`src/rtl/cms_pkg.sv`:
```
// rtl/cms_pkg.sv - shared types and register map for the multi-range trace gate
package cms_pkg;

    localparam int CMS_ADDR_W = 64;

    localparam logic [7:0] CTRL_START_EN       = 8'd0;
    localparam logic [7:0] CTRL_END_EN         = 8'd1;
    localparam logic [7:0] CTRL_START_ADDR     = 8'd2;
    localparam logic [7:0] CTRL_END_ADDR       = 8'd3;
    localparam logic [7:0] CTRL_REARM          = 8'd4;
    localparam logic [7:0] CTRL_TLAST_INTERVAL = 8'd5;
    localparam logic [7:0] CTRL_RETRIGGER_EN   = 8'd6;
    localparam logic [7:0] CTRL_CLEAR_DROPS    = 8'd7;
    localparam logic [7:0] CTRL_RANGE_BASE     = 8'd16;

    localparam int RANGE_LOWER  = 0;
    localparam int RANGE_UPPER  = 1;
    localparam int RANGE_ENABLE = 2;
    localparam int RANGE_MODE   = 3;

    localparam logic [31:0] WFI_INSTRUCTION = 32'h0000_0001;

    typedef enum logic [1:0] {
        TRACE_ARMED   = 2'd0,
        TRACE_TRACING = 2'd1,
        TRACE_ENDED   = 2'd2,
        TRACE_HALTED  = 2'd3
    } trace_state_e;

    typedef enum logic {
        RANGE_INCLUDE = 1'b0,
        RANGE_EXCLUDE = 1'b1
    } range_mode_e;

    typedef struct packed {
        logic [CMS_ADDR_W-1:0] lower;
        logic [CMS_ADDR_W-1:0] upper;
        logic                  enable;
        range_mode_e           mode;
    } range_t;

    // Each range owns a block of four consecutive control addresses.
    function automatic logic [7:0] range_reg_addr(input int idx, input int field);
        return 8'(int'(CTRL_RANGE_BASE) + 4 * idx + field);
    endfunction

endpackage

```
`src/rtl/cms_stream_fifo.sv`:
```
// rtl/cms_stream_fifo.sv - synchronous FIFO with stream read side and occupancy level
module cms_stream_fifo #(
    parameter int DATA_W = 96,
    parameter int DEPTH  = 16,
    localparam int AW    = $clog2(DEPTH),
    localparam int LW    = AW + 1
) (
    input  logic              clk,
    input  logic              rst_n,
    input  logic [DATA_W-1:0] s_tdata,
    input  logic              s_tlast,
    input  logic              s_tvalid,
    output logic              s_tready,
    output logic [DATA_W-1:0] m_tdata,
    output logic              m_tlast,
    output logic              m_tvalid,
    input  logic              m_tready,
    output logic [LW-1:0]     level
);

    logic [DATA_W:0] mem [DEPTH];
    logic [AW-1:0]   wr_ptr;
    logic [AW-1:0]   rd_ptr;
    logic [LW-1:0]   level_q;
    logic            full;
    logic            push;
    logic            pop;

    assign full     = (level_q == LW'(DEPTH));
    assign m_tvalid = (level_q != '0);
    assign pop      = m_tvalid && m_tready;
    // A full FIFO still accepts when the head leaves in the same cycle.
    assign s_tready = !full || pop;
    assign push     = s_tvalid && s_tready;
    assign level    = level_q;

    assign {m_tlast, m_tdata} = m_tvalid ? mem[rd_ptr] : '0;

    always_ff @(posedge clk) begin
        if (push) begin
            mem[wr_ptr] <= {s_tlast, s_tdata};
        end
    end

    always_ff @(posedge clk or negedge rst_n) begin
        if (!rst_n) begin
            wr_ptr  <= '0;
            rd_ptr  <= '0;
            level_q <= '0;
        end else begin
            if (push) begin
                wr_ptr <= wr_ptr + AW'(1);
            end
            if (pop) begin
                rd_ptr <= rd_ptr + AW'(1);
            end
            case ({push, pop})
                2'b10:   level_q <= level_q + LW'(1);
                2'b01:   level_q <= level_q - LW'(1);
                default: level_q <= level_q;
            endcase
        end
    end

endmodule

```
`src/rtl/cms_multi_range_trace_gate.sv`:
```
// rtl/cms_multi_range_trace_gate.sv - range and trigger filtered trace gate with stream output
module cms_multi_range_trace_gate
    import cms_pkg::*;
#(
    parameter int XLEN                                = 64,
    parameter int NUM_RANGES                          = 4,
    parameter int FIFO_DEPTH                          = 16,
    parameter int CTRL_WRITE_ENABLE_POSEDGE_TRIGGERED = 1
) (
    input  logic                          clk,
    input  logic                          rst_n,
    input  logic [31:0]                   instr,
    input  logic [XLEN-1:0]               pc,
    input  logic                          pc_valid,
    output logic                          M_AXIS_tvalid,
    input  logic                          M_AXIS_tready,
    output logic [XLEN+31:0]              M_AXIS_tdata,
    output logic                          M_AXIS_tlast,
    input  logic [7:0]                    ctrl_addr,
    input  logic [63:0]                   ctrl_wdata,
    input  logic                          ctrl_write_enable,
    output logic [1:0]                    trace_state,
    output logic [31:0]                   dropped_count,
    output logic [$clog2(FIFO_DEPTH):0]   fifo_level
);

    logic                  ctrl_we_q;
    logic                  ctrl_fire;
    logic                  rearm;
    logic                  clear_drops;

    logic                  start_en;
    logic                  end_en;
    logic                  retrigger_en;
    logic [XLEN-1:0]       start_addr;
    logic [XLEN-1:0]       end_addr;
    logic [31:0]           tlast_interval;
    range_t                ranges [NUM_RANGES];

    trace_state_e          state_q;
    trace_state_e          state_d;
    logic                  gate_open;
    logic                  is_wfi;
    logic                  start_hit;
    logic                  end_hit;

    logic [CMS_ADDR_W-1:0] pc_ext;
    logic [NUM_RANGES-1:0] incl_en;
    logic [NUM_RANGES-1:0] incl_hit;
    logic [NUM_RANGES-1:0] excl_hit;
    logic                  in_range;

    logic                  admit;
    logic                  fifo_ready;
    logic                  push_ok;
    logic                  drop;
    logic                  last_beat;
    logic [31:0]           beat_count;

    // Edge mode fires once per rising edge; level mode fires every high cycle.
    always_ff @(posedge clk or negedge rst_n) begin
        if (!rst_n) begin
            ctrl_we_q <= 1'b0;
        end else begin
            ctrl_we_q <= ctrl_write_enable;
        end
    end

    assign ctrl_fire   = ctrl_write_enable &&
                         ((CTRL_WRITE_ENABLE_POSEDGE_TRIGGERED == 0) || !ctrl_we_q);
    assign rearm       = ctrl_fire && (ctrl_addr == CTRL_REARM);
    assign clear_drops = ctrl_fire && (ctrl_addr == CTRL_CLEAR_DROPS);

    always_ff @(posedge clk or negedge rst_n) begin
        if (!rst_n) begin
            start_en       <= 1'b0;
            end_en         <= 1'b0;
            retrigger_en   <= 1'b0;
            start_addr     <= '0;
            end_addr       <= '1;
            tlast_interval <= '0;
            for (int i = 0; i < NUM_RANGES; i++) begin
                ranges[i].lower  <= '0;
                ranges[i].upper  <= '1;
                ranges[i].enable <= 1'b0;
                ranges[i].mode   <= RANGE_INCLUDE;
            end
        end else if (ctrl_fire) begin
            case (ctrl_addr)
                CTRL_START_EN:       start_en       <= ctrl_wdata[0];
                CTRL_END_EN:         end_en         <= ctrl_wdata[0];
                CTRL_START_ADDR:     start_addr     <= XLEN'(ctrl_wdata);
                CTRL_END_ADDR:       end_addr       <= XLEN'(ctrl_wdata);
                CTRL_TLAST_INTERVAL: tlast_interval <= ctrl_wdata[31:0];
                CTRL_RETRIGGER_EN:   retrigger_en   <= ctrl_wdata[0];
                default: ;
            endcase
            for (int i = 0; i < NUM_RANGES; i++) begin
                if (ctrl_addr == range_reg_addr(i, RANGE_LOWER)) begin
                    ranges[i].lower <= ctrl_wdata;
                end
                if (ctrl_addr == range_reg_addr(i, RANGE_UPPER)) begin
                    ranges[i].upper <= ctrl_wdata;
                end
                if (ctrl_addr == range_reg_addr(i, RANGE_ENABLE)) begin
                    ranges[i].enable <= ctrl_wdata[0];
                end
                if (ctrl_addr == range_reg_addr(i, RANGE_MODE)) begin
                    ranges[i].mode <= range_mode_e'(ctrl_wdata[0]);
                end
            end
        end
    end

    assign pc_ext = CMS_ADDR_W'(pc);

    for (genvar g = 0; g < NUM_RANGES; g++) begin : g_range
        logic hit;
        assign hit         = (pc_ext >= ranges[g].lower) && (pc_ext <= ranges[g].upper);
        assign incl_en[g]  = ranges[g].enable && (ranges[g].mode == RANGE_INCLUDE);
        assign incl_hit[g] = incl_en[g] && hit;
        assign excl_hit[g] = ranges[g].enable && (ranges[g].mode == RANGE_EXCLUDE) && hit;
    end

    // With no include range enabled the include side passes everything.
    assign in_range  = (!(|incl_en) || (|incl_hit)) && !(|excl_hit);

    assign is_wfi    = (instr == WFI_INSTRUCTION);
    assign start_hit = (pc == start_addr);
    assign end_hit   = end_en && (pc == end_addr);

    always_ff @(posedge clk or negedge rst_n) begin
        if (!rst_n) begin
            state_q <= TRACE_ARMED;
        end else begin
            state_q <= state_d;
        end
    end

    always_comb begin
        state_d = state_q;
        if (rearm) begin
            state_d = TRACE_ARMED;
        end else begin
            case (state_q)
                TRACE_ARMED: begin
                    if (pc_valid && gate_open) begin
                        if (is_wfi) begin
                            state_d = TRACE_HALTED;
                        end else if (start_en && start_hit) begin
                            state_d = TRACE_TRACING;
                        end
                    end
                end
                TRACE_TRACING: begin
                    if (pc_valid) begin
                        if (is_wfi) begin
                            state_d = TRACE_HALTED;
                        end else if (end_hit) begin
                            state_d = TRACE_ENDED;
                        end
                    end
                end
                TRACE_ENDED: begin
                    if (retrigger_en) begin
                        state_d = TRACE_ARMED;
                    end
                end
                default: state_d = state_q;
            endcase
        end
    end

    always_comb begin
        gate_open = 1'b0;
        case (state_q)
            TRACE_ARMED:   gate_open = !start_en || start_hit;
            TRACE_TRACING: gate_open = 1'b1;
            default:       gate_open = 1'b0;
        endcase
    end

    assign trace_state = state_q;

    assign admit     = pc_valid && gate_open && in_range;
    assign push_ok   = admit && fifo_ready;
    assign drop      = admit && !fifo_ready;
    assign last_beat = is_wfi ||
                       ((tlast_interval != 32'd0) && (beat_count == tlast_interval - 32'd1));

    // Only packets that actually enter the FIFO advance packetisation.
    always_ff @(posedge clk or negedge rst_n) begin
        if (!rst_n) begin
            beat_count <= '0;
        end else if (rearm) begin
            beat_count <= '0;
        end else if (push_ok) begin
            beat_count <= last_beat ? 32'd0 : beat_count + 32'd1;
        end
    end

    always_ff @(posedge clk or negedge rst_n) begin
        if (!rst_n) begin
            dropped_count <= '0;
        end else if (clear_drops) begin
            dropped_count <= '0;
        end else if (drop && (dropped_count != 32'hFFFF_FFFF)) begin
            dropped_count <= dropped_count + 32'd1;
        end
    end

    cms_stream_fifo #(
        .DATA_W (XLEN + 32),
        .DEPTH  (FIFO_DEPTH)
    ) u_fifo (
        .clk      (clk),
        .rst_n    (rst_n),
        .s_tdata  ({pc, instr}),
        .s_tlast  (last_beat),
        .s_tvalid (admit),
        .s_tready (fifo_ready),
        .m_tdata  (M_AXIS_tdata),
        .m_tlast  (M_AXIS_tlast),
        .m_tvalid (M_AXIS_tvalid),
        .m_tready (M_AXIS_tready),
        .level    (fifo_level)
    );

endmodule

```
`config.mk`:
```
export PLATFORM = asap7
export DESIGN_NAME = cms_multi_range_trace_gate
export DESIGN_NICKNAME = d
export VERILOG_FILES = /design/src/rtl/cms_pkg.sv /design/src/rtl/cms_stream_fifo.sv /design/src/rtl/cms_multi_range_trace_gate.sv
export SDC_FILE = /design/constraint.sdc
export NUM_CORES = 2
export LEC_CHECK = 0
export BUFFER_PORTS_ARGS = -buffer_cell BUFx2_ASAP7_75t_R
export CAP_MARGIN = 20
export CORE_MARGIN = 3
export CORE_UTILIZATION = 55
export CORNER = TC
export CTS_CLUSTER_DIAMETER = 40
export CTS_CLUSTER_SIZE = 12
export DETAILED_ROUTE_END_ITERATION = 7
export PLACE_DENSITY_LB_ADDON = 0.12
export SKIP_CTS_REPAIR_TIMING = 1
export SLEW_MARGIN = 0
export SYNTH_ARGS = -nofsm -noshare
export SYNTH_HDL_FRONTEND = slang
export SYNTH_SLANG_ARGS = --single-unit
```
`constraint.sdc`:
```
# times in ps, capacitances in fF
create_clock -name clk -period 581 [get_ports clk]
set_clock_uncertainty 10 [all_clocks]
set_input_delay 29.05 -clock clk [delete_from_list [all_inputs] [get_ports clk]]
set_output_delay 29.05 -clock clk [all_outputs]
set_load 1 [all_outputs]
```
* Word level (Yosys, flattened, before mapping) *
Memories as Yosys holds them, arrays and structs flattened.
Cells that the tools add are included.

word-level totals
  register bits = 763
  RAM bits = 1552
  bits of input ports = 173
  logic and storage cells = 183
  memories = 1

operators by class
  $add $sub $neg = 7
  $lt $le $gt $ge = 8
  equality and inequality tests = 38
  mux-type cells = 19
  bitwise operators = 4
  reductions and logical operators = 77

memories
  memory      depth  width  rd ports  clocked after Yosys merged registers in  wr ports  RTL line               source
  u_fifo.mem  16     97     1         0                                        1         cms_stream_fifo.sv:21  logic [DATA_W:0] mem [DEPTH];

operators with widths
  cell                                                   number
  greater-or-equal comparator 64 bit                     4
  <= comparator 64 bit                                   4
  2-to-1 mux 32 bit                                      5
  equality test 64 bit                                   2
  equality test 8 x 5 -> 1 bit (second input constant)   16
  2-to-1 mux 97 bit                                      1
  adder 32 x 1 -> 32 bit (second input constant)         2
  AND reduction 2 bit                                    22
  logical AND 1 bit                                      33
  equality test 32 x 1 -> 1 bit (second input constant)  1
  equality test 32 bit                                   1
  equality test 8 x 3 -> 1 bit (second input constant)   4
  != test 32 bit (second input constant)                 1
  nonzero test 32 bit                                    1
  subtractor 32 x 1 -> 32 bit (second input constant)    1
  equality test 8 x 2 -> 1 bit (second input constant)   2
  2-to-1 mux 2 bit                                       8
  OR reduction 4 bit                                     3
  one-hot mux 5 bit (2 select lines)                     1
  != test 3 bit (second input constant)                  3
  adder 4 x 1 -> 4 bit (second input constant)           2
  equality test 8 x 1 -> 1 bit (second input constant)   1
  logical NOT 8 bit                                      1
  != test 4 bit (second input constant)                  2
  other kinds (16)                                       32

* Longest topological paths before layout *
  depth after elaboration = 11
  depth in mapped cells = 20

* Modules after synthesis *
A second synthesis with hierarchy kept.

second synthesis, totals
  cells, all modules = 12487
  area total of the unflattened synthesis = 1706.647 µm²

by module, submodules not included
  module                      instances  cells an instance  area an instance (µm²)  sequential area each (µm²)
  cms_stream_fifo             1          7839               1022.539                457.491
  cms_multi_range_trace_gate  1          4648               684.108                 284.310

* Worst setup path before layout *
No wires, ideal clock.

  path type = register to register
  from = reg ranges[176] (netlist bit)
  to = reg u_fifo.level_q[4], in the netlist u_fifo.level[4]
  data arrival time = 602.6 ps
  required time = 562.4 ps
  path slack = -40.2 ps
  stages on the path, launching flop included = 18
  path buffers = 2
  clock period less this slack = 621.2 ps
  cell sequence = DFFASRHQNx1 > XOR2x2 > AND5x2 > AND5x2 > AND5x1 > AOI221x1 > OA211x2 > AO211x2 > NAND2x1 > AND5x1 > BUFx2 > OA21x2 > BUFx2 > FAx1 > OR3x1 > INVx1 > AO32x1 > XNOR2x2

between the ends
  longest elaborated chain between the ends = 10
  elaborated cells between the ends (all ways) = 15

ends and longest elaborated chain
  element                                                                   RTL line                                                              source
  from (decl)                                                               cms_multi_range_trace_gate.sv:38                                      range_t ranges [NUM_RANGES];
  <= comparator 64 bit *                                                    cms_multi_range_trace_gate.sv:119                                     assign hit = (pc_ext >= ranges[g].lower) && (pc_ext <= ranges[g].upper);
  logical AND 1 bit *                                                       cms_multi_range_trace_gate.sv:119
  logical AND 1 bit, on equally long branches                               cms_multi_range_trace_gate.sv:121, cms_multi_range_trace_gate.sv:122
  OR reduction 4 bit                                                        cms_multi_range_trace_gate.sv:126                                     assign in_range = (!(|incl_en) || (|incl_hit)) && !(|excl_hit);
  logical OR 1 bit or logical NOT 1 bit (tied branches)                     cms_multi_range_trace_gate.sv:126
  logical AND 1 bit *                                                       cms_multi_range_trace_gate.sv:126
  logical AND 1 bit *                                                       cms_multi_range_trace_gate.sv:185                                     assign admit = pc_valid && gate_open && in_range;
  logical AND 1 bit *                                                       cms_stream_fifo.sv:34                                                 assign push = s_tvalid && s_tready;
  equality test 2 x 1 -> 1 bit or equality test 2 bit (tied branches)       cms_stream_fifo.sv:57                                                 case ({push, pop})
  one-hot mux 5 bit (2 select lines) or nonzero test 2 bit (tied branches)  --
  to (signal assigned)                                                      cms_stream_fifo.sv:58                                                 2'b10: level_q <= level_q + LW'(1);
  to (signal assigned)                                                      cms_stream_fifo.sv:59                                                 2'b01: level_q <= level_q - LW'(1);
  to (signal assigned)                                                      cms_stream_fifo.sv:60                                                 default: level_q <= level_q;
  to (decl)                                                                 cms_stream_fifo.sv:24                                                 logic [LW-1:0] level_q;

Every way passes the cells marked *; elsewhere a longest branch is shown, timed or not.
A chain may end at the register's enable or synchronous reset.

* Final worst setup path *
  from = reg u_fifo.rd_ptr[1]
  to = out M_AXIS_tdata[17]

between the ends
  longest elaborated chain between the ends = 2

ends and longest elaborated chain
  element                 RTL line                          source
  from (decl)             cms_stream_fifo.sv:23             logic [AW-1:0] rd_ptr;
  from (signal assigned)  cms_stream_fifo.sv:55             rd_ptr <= rd_ptr + AW'(1);
  memory (16 x 97 bit)    --
  2-to-1 mux 97 bit       cms_stream_fifo.sv:37             assign {m_tlast, m_tdata} = m_tvalid ? mem[rd_ptr] : '0;
  to (decl)               cms_multi_range_trace_gate.sv:17  output logic [XLEN+31:0] M_AXIS_tdata,

No other way between the ends.

==> qor.txt <==
Status -> finished, violations left
Failing checks -> slew limit, setup timing
Worst min path class -> primary input to flop
LEAKAGE -> 1.97 uW
Ranking of synthesized cells by area -> DFFHQNx1 (25%), DFFASRHQNx1 (16%), OA21x2 (9.6%)
IO Port Bufs -> 309
Die Wd -> 63.0 um
Setup WS post-layout -> -135 ps
Count leader, synth -> OA21x2
Initial Util -> 55.4%
Path type of the worst setup path -> flop to output port
Die height -> 63.0 um
Unrepaired setup endpoints after global routing -> yes
Io pins -> 310
Post-synth top area share -> 25.3%
CTS Buf Count -> 214
DR iter-0 viols -> 3234
Hold Path Depth -> 5
Main combinational cell family by area after synthesis -> compound AO/OA/AOI/OAI gates
Skew-Pair Late Insertion Delay -> 133 ps
TritonRoute pass-1 iters -> 6
First-pass GRT wire length -> 72100 um
# DRC -> 0
Max Slew Vio Count -> 153
Async SR Flop Fraction -> 33.0%
Final WL -> 51700 um
Worst-Margin Slew -> 450 ps
Achievable frequency -> 1.40 GHz
Top cells by instance count after synthesis -> OA21x2 (1676), DFFHQNx1 (1552), BUFx2 (1198)
Placed cells -> 15200
Dpl cell area -> 1900 um^2
CTS tree -> built
Max-Slew Margin vs Limit -> -40.6%
Finished Layout Cells -> 16200
Fin crit period -> 716 ps
Logic pwr share -> 41.4%
Warnings, synthesis -> 1
XOR/XNOR Fraction of Synth Area -> 4.14%
Routed WL per cell -> 3.20 um
RePlAce Congestion -> 0.603
Arr. time, crit path -> 677 ps
Tot Pwr -> 23200 uW
Adder-Cell Fraction of Synth Area -> 0.451%
Post-DP HPWL -> 32800 um
CP Max Fanout -> 190
Ratio of cells with drive above 1 in the final layout -> 40.6%
Endpoints failing setup -> 1713
Fraction of the mapped netlist area in simple logic gates -> 18.5%
WP data required -> 542 ps
Sum Neg Setup Slack -> -161027 ps
Antenna-violating nets left -> 0
Core Region -> 3230 um^2
P_sw -> 7360 uW
Number of H-tree levels -> 4
Final non-filler cell area -> 2060 um^2
Ant. Diodes -> 0
GRT overflow -> 0
Period utilisation layout -> 123%
Fillers -> 16000
Vias post-DR -> 140000
Largest net degree at the start of global routing -> 191
Critical Path Sink Type -> output port
Startpoint types -> flop
Max-Cap Viols -> 0
Vias/cell -> 8.64
Total GRT Usage -> 14.4%
Sw frac -> 31.7%
Register-to-Register Path Depth -> 15
Clk pin slew, worst setup/hold paths -> 13 ps
Fin nets -> 15700
CTS max path bufs -> 4
Synthesized area -> 1790 um^2
Gate Count Post-Synth -> 13500
#FFs+latches synth -> 2315
Area Overhead vs Synth -> 15.1%
Final hold viol count -> 0
Synthesized area per cell -> 0.132 um^2
Clk network pwr share -> 23.9%
Vias in the first global route -> 119000
Seq pwr share -> 34.7%
Site Rows -> 210
Sequential area share after synthesis -> 41.5%
Top FF cell, synth -> DFFHQNx1
Root buffer cell -> BUFx16f
Peak supply drop -> 0.00697 V
Netlist cell types -> 45
Top cell type by total area after synthesis -> DFFHQNx1
Clock tree sinks -> 2315
Internal power -> 15900 uW
PwrDens -> 11300 nW/um^2
Complex-gate fraction of the synthesized area -> 27.3%
Die area -> 3970 um^2
## worst paths after layout
kind                                              startpoint                           to  slack [ps]
worst max-delay path            u_fifo.rd_ptr[1]$_DFFE_PN0P_             M_AXIS_tdata[17]        -135
worst min-delay path                                  pc[20]  u_fifo.mem[5][52]$_DFFE_PP_           8
worst max register to register       ranges[304]$_DFFE_PN1P_  u_fifo.mem[7][86]$_DFFE_PP_        -115
worst min register to register   u_fifo.mem[8][35]$_DFFE_PP_  u_fifo.mem[8][35]$_DFFE_PP_          40
max in group asynchronous                              rst_n      ranges[142]$_DFFE_PN1P_         251
min in group asynchronous                              rst_n   start_addr[24]$_DFFE_PN0P_          25
## registers in the layout, indices dropped and copies added, names as in the netlist, 2 cells and up
signal,flops
tlast_interval,32
end_addr,64
u_fifo.level,5
ranges,520
dropped_count,32
u_fifo.rd_ptr,4
trace_state,2
u_fifo.mem,1552
start_addr,64
u_fifo.wr_ptr,4
beat_count,32
## kinds of logic (layout without fill, tap and decap cells)
kind of cell / count (synthesis) / count (layout)
buf+inv: 2344 / 3588
xor+xnor: 461 / 461
other cells: 1 / 763
compound gates: 4611 / 4611
flops: 2315 / 2315
simple gates: 3722 / 3722
fa+ha+maj: 61 / 61
## through the flow
stage / util (%) / setup slack (ps) / hold WS [ps]
floorplan: - / -20.4 / -7.62
global placement: 58.8 / -115 / 30.7
detailed placement: 58.8 / -118 / 28.9
CTS: 61.8 / -131 / -134
global route: 63.8 / -125 / -1.35
finish: 63.8 / -135 / 8.20
## metal layers
layer,global-route usage (%),wire (um),share of wire (%)
M2,32.5,16800,33
M3,30.6,26000,50
M4,3.97,7410,14
M5,2.52,1440,2.8
M6,0.0216,10,0.019
M7,0,0,0
## power by group through the flow
stage                     registers (uW)  logic (uW)  clock network, uW
after CTS                           8060        9360               5550
after global routing                8140        9960               5700
final                               8060        9620               5550
after floorplan                     8070        7830                  0
after global placement              8150        9250                  0
after detailed placement            8180        9320                  0
## final cells by class
type	instances	area [um^2]	area share, %
tie	763	33.4	1.62
sequential	2315	742	36.0
inverter	1008	44.2	2.15
tap	632	18.4	0.894
clock inverter	6	1.11	0.0538
clock buffer	253	95.2	4.62
multi-input combinational	8855	903	43.8
timing repair buffer	2321	223	10.8
## layout by cell type, fill, tap and decap left out, drive strengths merged, types with 109 or more instances in the layout
cell	synthesis	final
AND2	451	451
AND3	149	149
AO21	1144	1144
AO22	109	109
BUF	1336	2574
DFFASRHQN	763	763
DFFHQN	1552	1552
INV	1008	1013
NAND2	808	808
NOR2	810	810
OA21	1676	1676
OA211	846	846
OAI21	629	629
OR2	180	180
OR3	1084	1084
TIEHI	1	763
XNOR2	157	157
XOR2	304	304
## critical path, cell delays in order (launching register included)
cell and delay [ps]:
DFFASRHQNx1 98, BUFx24 52, OA211x2 140, OR3x1 32
OA211x2 38, OA21x2 25, BUFx2 22
Power figures use the tool's default switching activity.
